**config.mk**
```make
export PLATFORM = asap7
export DESIGN_NAME = flu_qdr_wr
export DESIGN_NICKNAME = d
export VERILOG_FILES = /design/src/rtl/flu_qdr_wr.sv
export SDC_FILE = /design/constraint.sdc
export NUM_CORES = 1
export LEC_CHECK = 0
export CORE_AREA = 1.2 1.2 37 37.2
export CORNER = WC
export DETAILED_ROUTE_END_ITERATION = 10
export DIE_AREA = 0 0 38.2 38.4
export DONT_BUFFER_PORTS = 1
export GPL_TIMING_DRIVEN = 0
export PLACE_DENSITY_LB_ADDON = 0.2
export SLEW_MARGIN = 40
export SYNTH_ARGS = -nofsm -noshare
export SYNTH_HDL_FRONTEND = slang
export SYNTH_SLANG_ARGS = --single-unit
```
**constraint.sdc**
```tcl
# times in ps, capacitances in fF
create_clock -name APP_CLK -period 850 [get_ports APP_CLK]
set_clock_uncertainty 10 [all_clocks]
set_input_delay 85 -clock APP_CLK [delete_from_list [all_inputs] [get_ports APP_CLK]]
set_output_delay 85 -clock APP_CLK [all_outputs]
set_load 5 [all_outputs]
```
**src/rtl/flu_qdr_wr.sv**
```systemverilog
// FLU-to-QDR write side: packs FLU words into ring-buffer writes and tracks frames.
// WR_PTR only advances past words whose EOP closes a frame, so the reader sees whole frames.
module flu_qdr_wr #(
    parameter int DATA_WIDTH    = 512,
    parameter int SOP_POS_WIDTH = 3,
    parameter int EOP_POS_WIDTH = 6,
    parameter int ADDR_WIDTH    = 20
) (
    input  logic                                                   APP_CLK,
    input  logic                                                   APP_RST,
    input  logic [DATA_WIDTH-1:0]                                  RX_DATA,
    input  logic [SOP_POS_WIDTH-1:0]                               RX_SOP_POS,
    input  logic [EOP_POS_WIDTH-1:0]                               RX_EOP_POS,
    input  logic                                                   RX_SOP,
    input  logic                                                   RX_EOP,
    input  logic                                                   RX_SRC_RDY,
    output logic                                                   RX_DST_RDY,
    output logic [ADDR_WIDTH-1:0]                                  QDR_WR_ADDR,
    output logic [DATA_WIDTH+SOP_POS_WIDTH+EOP_POS_WIDTH+2-1:0]    QDR_WR_DATA,
    output logic                                                   QDR_WR_VLD,
    input  logic                                                   QDR_WR_RDY,
    input  logic [ADDR_WIDTH-1:0]                                  RD_PTR,
    output logic [ADDR_WIDTH-1:0]                                  WR_PTR,
    output logic                                                   PROTO_ERR
);

    localparam int PW = (SOP_POS_WIDTH + 3 > EOP_POS_WIDTH) ? SOP_POS_WIDTH + 3 : EOP_POS_WIDTH;

    typedef enum logic {IDLE, FRAME} state_t;

    state_t                state, state_nxt;
    logic [ADDR_WIDTH-1:0] wa;
    logic [ADDR_WIDTH-1:0] occupancy;
    logic                  full;
    logic                  accept;
    logic                  single;
    logic                  discard;
    logic                  term;
    logic                  err;
    logic                  term_q;
    logic [PW-1:0]         sop_byte;
    logic [PW-1:0]         eop_byte;

    assign occupancy  = wa - RD_PTR;
    assign full       = (occupancy == '1);
    assign RX_DST_RDY = !APP_RST && !full && (!QDR_WR_VLD || QDR_WR_RDY);
    assign accept     = RX_SRC_RDY && RX_DST_RDY;

    // SOP position is in 8-byte blocks; EOP position is in bytes.
    assign sop_byte = PW'({RX_SOP_POS, 3'b000});
    assign eop_byte = PW'(RX_EOP_POS);
    assign single   = RX_SOP && RX_EOP && (eop_byte >= sop_byte);

    always_comb begin
        state_nxt = state;
        discard   = 1'b0;
        term      = 1'b0;
        err       = 1'b0;
        case (state)
            IDLE: begin
                if (!RX_SOP) begin
                    discard = 1'b1;
                    err     = 1'b1;
                end else if (single) begin
                    term = 1'b1;
                end else begin
                    state_nxt = FRAME;
                end
            end
            FRAME: begin
                if (RX_EOP && !RX_SOP) begin
                    term      = 1'b1;
                    state_nxt = IDLE;
                end else if (RX_SOP && RX_EOP && !single) begin
                    // old frame ends in this word and a new one starts after it
                    term = 1'b1;
                end else if (RX_SOP) begin
                    err = 1'b1;
                end
            end
            default: state_nxt = IDLE;
        endcase
    end

    always_ff @(posedge APP_CLK) begin
        if (APP_RST) begin
            state       <= IDLE;
            wa          <= '0;
            WR_PTR      <= '0;
            QDR_WR_VLD  <= 1'b0;
            QDR_WR_ADDR <= '0;
            QDR_WR_DATA <= '0;
            PROTO_ERR   <= 1'b0;
            term_q      <= 1'b0;
        end else begin
            if (QDR_WR_VLD && QDR_WR_RDY && term_q)
                WR_PTR <= QDR_WR_ADDR + ADDR_WIDTH'(1);

            if (accept && !discard) begin
                QDR_WR_VLD  <= 1'b1;
                QDR_WR_ADDR <= wa;
                QDR_WR_DATA <= {RX_EOP, RX_SOP, RX_EOP_POS, RX_SOP_POS, RX_DATA};
                term_q      <= term;
                wa          <= wa + ADDR_WIDTH'(1);
            end else if (QDR_WR_VLD && QDR_WR_RDY) begin
                QDR_WR_VLD <= 1'b0;
            end

            if (accept) begin
                state <= state_nxt;
                if (err)
                    PROTO_ERR <= 1'b1;
            end
        end
    end

endmodule
```
==> run metrics, run 1 <==
busiest grt layer=M2; Worst Slack Setup Final=21.83 ps; Clock Path Buffers=3; sw frac=0.2847; Iter 0 DRT Violations=around 780; FFs w/ async S/R, synth=0; CTS tree=done; post-synth top area share=0.4828; Yosys top cell by area=DFFHQNx1; Synth Area per Inst=~0.12 um^2; most frequent cells in the layout=BUFx2 (1607), INVx1 (595), DFFHQNx1 (587), AND3x1 (546), AO21x1 (432); Synth Flop Type=DFFHQNx1; Non-Filler Instances=approximately 4700; Crit. End Element=register; die width=~38 um; synth warn=1; Die Height=roughly 38 um; Switch Pwr=445.5 uW; die area=0.001467 mm^2; syn_nets=roughly 3400; routing usage on M3=0.2023; CTS Sinks=between 500 and 600; Area contributors post-synth=DFFHQNx1 (48%), AND3x1 (13%), AO21x1 (11%), INVx1 (7.3%), AO21x2 (3.7%); final slew viol count=0; Comb pwr share=0.213; Root Driver=BUFx8; share of power burned in registers=0.456; RSZ-0062 raised after global routing=true; Starting Density=0.2783; Worst-Skew Late Latency=about 140 ps; Fmax=roughly 1200 MHz; area delta synth->final=36.76%; GR Layer Usage M2=0.2112; # setup viols final=0; Critical Path Max Stage Delay=80 ps; Startpoint Class=register; Antenna Violating Nets Remaining=0; Worst Setup SP=wa[4]$_SDFFE_PP0P_; commonest non-fill, non-tap cell in the layout=BUFx2; Tcrit/Tclk final=0.9743; GPL Wtd Cong=0.6134; clk slew on worst S/H paths=23 ps; Buffers & Inverters on Critical Path=5; worst path cell trace=BUFx6f > XOR2x2 > AND4x1 > AO211x2 > XOR2x1 > AND5x1 > AND5x1 > AND5x2 > AO21x1 > BUFx10 > BUFx12f > BUFx12f > AND3x1 > AO21x1 > BUFx2; gr usage total=0.1111; share of cells above drive strength 1=0.4658; Rows=between 100 and 150; status=finished with violations; Crit path max-delay family=simple AND/OR/NAND/NOR gates; Synth cell types=39; HP Start=RX_DATA[59]; Routed WL per cell=approximately 3.2 um; TritonCTS Buffers=37; largest fanout on the critical path=10; total iterations of the first detailed-routing run=4; sequential area share after synthesis=0.4828; boundary pin count=between 1000 and 1500; Max Cap Violations=0; min Tclk post-route=between 800 and 900 ps; GRT M4 Usage=0.09545; Rel. slew slack=0.5291; core area=0.001274 mm^2; worst vdd ir=about 0.0015 V; DR vias=around 32000; total grt overflow=0; failing checks=negative hold slack; CP Class=reg2reg; fin nets=roughly 4900; via-per-instance ratio=approximately 6.8; Clock power frac=0.332; Min-Delay Path Class=in2reg; placed insts=3177; H-tree level count=2; pwr dens=approximately 3200 mW/mm^2; largest net degree at the start of global routing=23; WP data arrival=~930 ps; worst-margin pin slew=around 150 ps; CP max stage cell=DFFHQNx1; reg2reg start=wa[4]$_SDFFE_PP0P_; CP required=956 ps; DP HPWL=between 10000 and 15000 um; Post-Synthesis Cells=2844; dpl ws=approximately 2.7 ps; global-route wire length before repair=19010 um; Final Hold Vio Count=74; worst hold-check slack=-26.68 ps; IO buf count=0; DRC violations left=0; Reg2Reg Setup Slack=~22 ps; diode count=0; fin util=0.3806; routed wire length=14800 um; synthesis-stage register bit count=between 500 and 600; Static Leak=between 6000 and 7000 nW; Cell Int Power=1.113 mW; vias in the first global route=25060; area of the mapped netlist=approximately 350 um^2
path summary, 6_finish.rpt:
| path | end | cells after the start |
|---|---|---|
| min reg2reg | WR_PTR[4]$_SDFFE_PP0P_ | 2 |
| max | QDR_WR_DATA[238]$_SDFFE_PP0P_ | 15 |
| max reg2reg | QDR_WR_DATA[238]$_SDFFE_PP0P_ | 15 |
| min | QDR_WR_DATA[59]$_SDFFE_PP0P_ | 2 |
stage by stage:
| step | power, mW | area [um^2] | TNS, ps |
|---|---|---|---|
| floorplan | 0.9297 | 354.6 | 0 |
| global placement | 0.9666 | 364.2 | -1249 |
| detailed placement | 0.9669 | 364.4 | 0 |
| CTS | 1.518 | 427.2 | 0 |
| global route | 1.603 | 484.9 | -7.948 |
| finish | 1.565 | 484.9 | 0 |
logic make-up (layout without fill, tap and decap cells):
family,after synthesis,after routing,share of synthesized area
xor+xnor,40,40,0.01813
fa+ha+maj,13,13,0.004811
buf+inv,834,2331,0.1376
flops,587,587,0.4828
compound gates,662,662,0.1795
simple gates,708,708,0.1773
routing by layer:
| layer | routed length, um | vias up | share of wire |
|---|---|---|---|
| M2 | 5106 | 16580 | 0.34 |
| M5 | 860 | 8 | 0.058 |
| M6 | 0 | 0 | 0 |
| M7 | 0 | - | 0 |
| M4 | 2340 | 672 | 0.16 |
| M3 | 6493 | 2634 | 0.44 |
| M1 | - | 12030 | - |
flip-flops by register name, summed over array words and instances (netlist names):
signal / cells
state: 1
QDR_WR_ADDR: 20
wa: 20
QDR_WR_DATA: 523
PROTO_ERR: 1
WR_PTR: 20
term_q: 1
QDR_WR_VLD: 1
cells in the mapped netlist, types with 5 or more instances:
library cell  number
AO32x1             5
BUFx12f           23
BUFx2            176
OR2x2             18
AND2x2            34
AOI211x1           5
OR3x1             23
MAJx2             13
OAI21x1           24
BUFx6f             5
OA21x2            12
XOR2x2            23
AOI21x1            7
AND4x1            10
DFFHQNx1         587
BUFx3             32
NOR2x1            30
OA211x2           35
NAND2x1           32
XNOR2x2           16
AO21x1           432
AND3x1           546
INVx1            595
AO21x2           129
layout make-up:
cell class,instances,area [um^2]
Clock inverter,11,1.254
Buffer,239,23.58
Fill cell,5999,789.2
Clock buffer,54,14.03
Multi-Input combinational cell,1423,134.7
Timing Repair Buffer,1432,104.5
Inverter,595,26.03
Tap cell,331,9.652
Sequential cell,587,171.2
power by group through the flow:
stage | clock network, mW | registers, mW | logic [mW]
6_report | 0.519 | 0.713 | 0.333
5_1_grt | 0.542 | 0.714 | 0.346
4_1_cts | 0.524 | 0.713 | 0.281
3_5_place_dp | 0 | 0.733 | 0.233
3_3_place_gp | 0 | 0.733 | 0.233
2_1_floorplan | 0 | 0.733 | 0.197
repair_timing:
| action | in CTS | in global routing |
|---|---|---|
| hold buffers | 650 | 779 |
| resized for setup | 3 | 19 |
| setup buffers | 0 | 1 |
| endpoints found under the hold margin | 529 | 529 |
| endpoints found under the setup margin | 3 | 151 |
| pin swaps | 1 | 1 |
(Power assumes the default switching activity.)
==> run 2: changes to the inputs <==
- CTS_BUF_LIST: unset -> BUFx4_ASAP7_75t_R
==> run metrics, run 2 (synthesis results as in run 1) <==
WP data arrival=964 ps (+30 ps); Worst Setup SP=wa[4]$_SDFFE_PP0P_; failing checks=negative hold slack; CP Class=reg2reg; fin util=0.3884 (+0.007839); reg2reg start=wa[4]$_SDFFE_PP0P_; Antenna Violating Nets Remaining=0 (unchanged); dpl ws=2.669 ps (unchanged); die width=38.20 um (unchanged); worst r2r path cells=16 (+1); Max Cap Violations=0 (unchanged); clk slew on worst S/H paths=26 ps (+3 ps); max reg flops=523 (unchanged); fin nets=5026 (+3.4%); Iter 0 DRT Violations=797 (+2.4%); min Tclk post-route=819.7 ps (-8.464 ps); Startpoint Class=register; final slew viol count=0 (unchanged); largest net degree at the start of global routing=18 (-22%); IO buf count=0 (unchanged); worst-margin pin slew=151.8 ps (+1.162 ps); most frequent cells in the layout=BUFx2 (1678), INVx1 (595), DFFHQNx1 (587), AND3x1 (546), AO21x1 (432); Clock Path Buffers=3 (unchanged); Min-Delay Path Class=in2reg; Crit. End Element=register; Routed WL per cell=3.114 um (-1.7%); worst vdd ir=0.001131 V (-23%); Starting Density=0.2783 (unchanged); status=finished with violations; share of power burned in registers=0.451 (-0.005); total iterations of the first detailed-routing run=4 (unchanged); Static Leak=6448 nW (-1.2%); DP HPWL=11530 um (unchanged); wl on M2=5125 um (+0.37%); routed wire length=15220 um (+2.9%); CP required=994 ps (+38 ps); Worst Slack Setup Final=30.29 ps (+8.464 ps); Rows=132 (unchanged); vias in the first global route=25960 (+3.6%); commonest non-fill, non-tap cell in the layout=BUFx2; boundary pin count=1113 (unchanged); WL M3=6594 um (+1.6%); diode count=0 (unchanged); Final Hold Vio Count=427 (+480%); CTS Sinks=587 (unchanged); Die Height=38.40 um (unchanged); Clock power frac=0.337 (+0.005); Tcrit/Tclk final=0.9644 (-0.009958); core area=0.001274 mm^2 (unchanged); Cell Int Power=1.110 mW (-0.22%); share of cells above drive strength 1=0.4917 (+0.02587); Root Driver=BUFx4; Design Power=1.579 mW (+0.88%); CP endpoint=QDR_WR_DATA[421]$_SDFFE_PP0P_; area delta synth->final=39.58%; Comb pwr share=0.213 (about the same); # setup viols final=0 (unchanged); Reg2Reg Setup Slack=30 ps (+8 ps); sw frac=0.2925 (+0.007826); largest register by flop count=QDR_WR_DATA; GPL Wtd Cong=0.6134 (unchanged); CTS tree=done; DRC violations left=0 (unchanged); RSZ-0062 raised after global routing=true; DR vias=32920 (+3.1%); die area=0.001467 mm^2 (unchanged); worst flop-to-flop path endpoint=QDR_WR_DATA[421]$_SDFFE_PP0P_; Worst-Skew Late Latency=181 ps (+42 ps); global-route wire length before repair=19360 um (+1.8%); total grt overflow=0 (unchanged); Fmax=1220 MHz (+1.0%); H-tree level count=3 (+1); Switch Pwr=461.8 uW (+3.7%); largest fanout on the critical path=10 (unchanged); via-per-instance ratio=6.734 (-1.5%); TritonCTS Buffers=111 (+200%); routed wl M4=2532 um (+8.2%); Rel. slew slack=0.5255 (-0.003631); # fillers=6033 (+0.57%); pwr dens=3190 mW/mm^2 (-1.2%); gr usage total=0.1132 (+0.002069); worst hold-check slack=-73.74 ps (-47.06 ps)
-- run 2: area by class of cell --
class / instances / area, um^2 / share of cell area
inverter: 595 / 26.03 / 0.05259
clock inverter: 30 / 2.449 / 0.004950
sequential: 587 / 171.2 / 0.3459
clock buffer: 162 / 16.53 / 0.03341
timing repair buffer: 1523 / 111.4 / 0.2250
tap: 331 / 9.652 / 0.01950
buffer: 238 / 22.92 / 0.04631
multi-input combinational: 1423 / 134.8 / 0.2723
-- run 2: through the flow --
stage / setup TNS (ps) / std cells / cell area (um^2)
final: 0 / 4889 / 494.9
after global routing: -31.34 / 4889 / 494.9
after detailed placement: 0 / 3177 / 364.4
after floorplan: 0 / 2844 / 354.6
after CTS: -7.306 / 4058 / 434.0
after global placement: -1249 / 3175 / 364.2
-- run 2: timing repair --
action | CTS | global route
endpoints found under the setup margin | 4 | 3
setup buffers | 11 | 16
cloned | 0 | 0
pin swaps | 7 | 14
resized for setup | 6 | 15
hold endpoints to repair | 536 | 524
hold buffers | 678 | 816
-- run 2: worst min path at each step --
stage	start	end	slack, ps	depth (start not counted)
after global routing	RX_DATA[122]	QDR_WR_DATA[122]$_SDFFE_PP0P_	-101	2
after detailed placement	RX_DATA[480]	QDR_WR_DATA[480]$_SDFFE_PP0P_	88	1
final	RX_DATA[396]	QDR_WR_DATA[396]$_SDFFE_PP0P_	-74	2
after global placement	RX_DATA[6]	QDR_WR_DATA[6]$_SDFFE_PP0P_	88	1
after CTS	RX_DATA[498]	QDR_WR_DATA[498]$_SDFFE_PP0P_	-98	2
after floorplan	term_q$_SDFFE_PP0P_	term_q$_SDFFE_PP0P_	84	2
-- run 2: critical path: stages, from the launching register on --
cell	delay, ps
DFFHQNx1	81
BUFx6f	31
BUFx6f	25
AOI211x1	29
OA211x2	58
AO211x2	47
AO221x1	50
XOR2x2	51
AND4x1	44
AND5x2	70
BUFx6f	31
AO21x1	30
BUFx6f	43
BUFx6f	47
BUFx4f	53
AND3x1	46
AO21x1	25
-- run 2: per-layer routing --
metal | part of all wire | up-vias | GRT usage
M2 | 0.34 | 16950 | 0.2192
M4 | 0.17 | 746 | 0.09506
M7 | 0 | - | 0
M5 | 0.064 | 14 | 0.04483
M1 | - | 12410 | -
M6 | 0.00020 | 0 | 0.0003324
M3 | 0.43 | 2804 | 0.2031
-- run 2: power by group through the flow --
stage | registers [mW] | clock network (mW) | logic, mW
detailed placement | 0.733 | 0 | 0.233
CTS | 0.711 | 0.535 | 0.283
global route | 0.713 | 0.563 | 0.348
floorplan | 0.733 | 0 | 0.197
finish | 0.711 | 0.532 | 0.335
global placement | 0.733 | 0 | 0.233
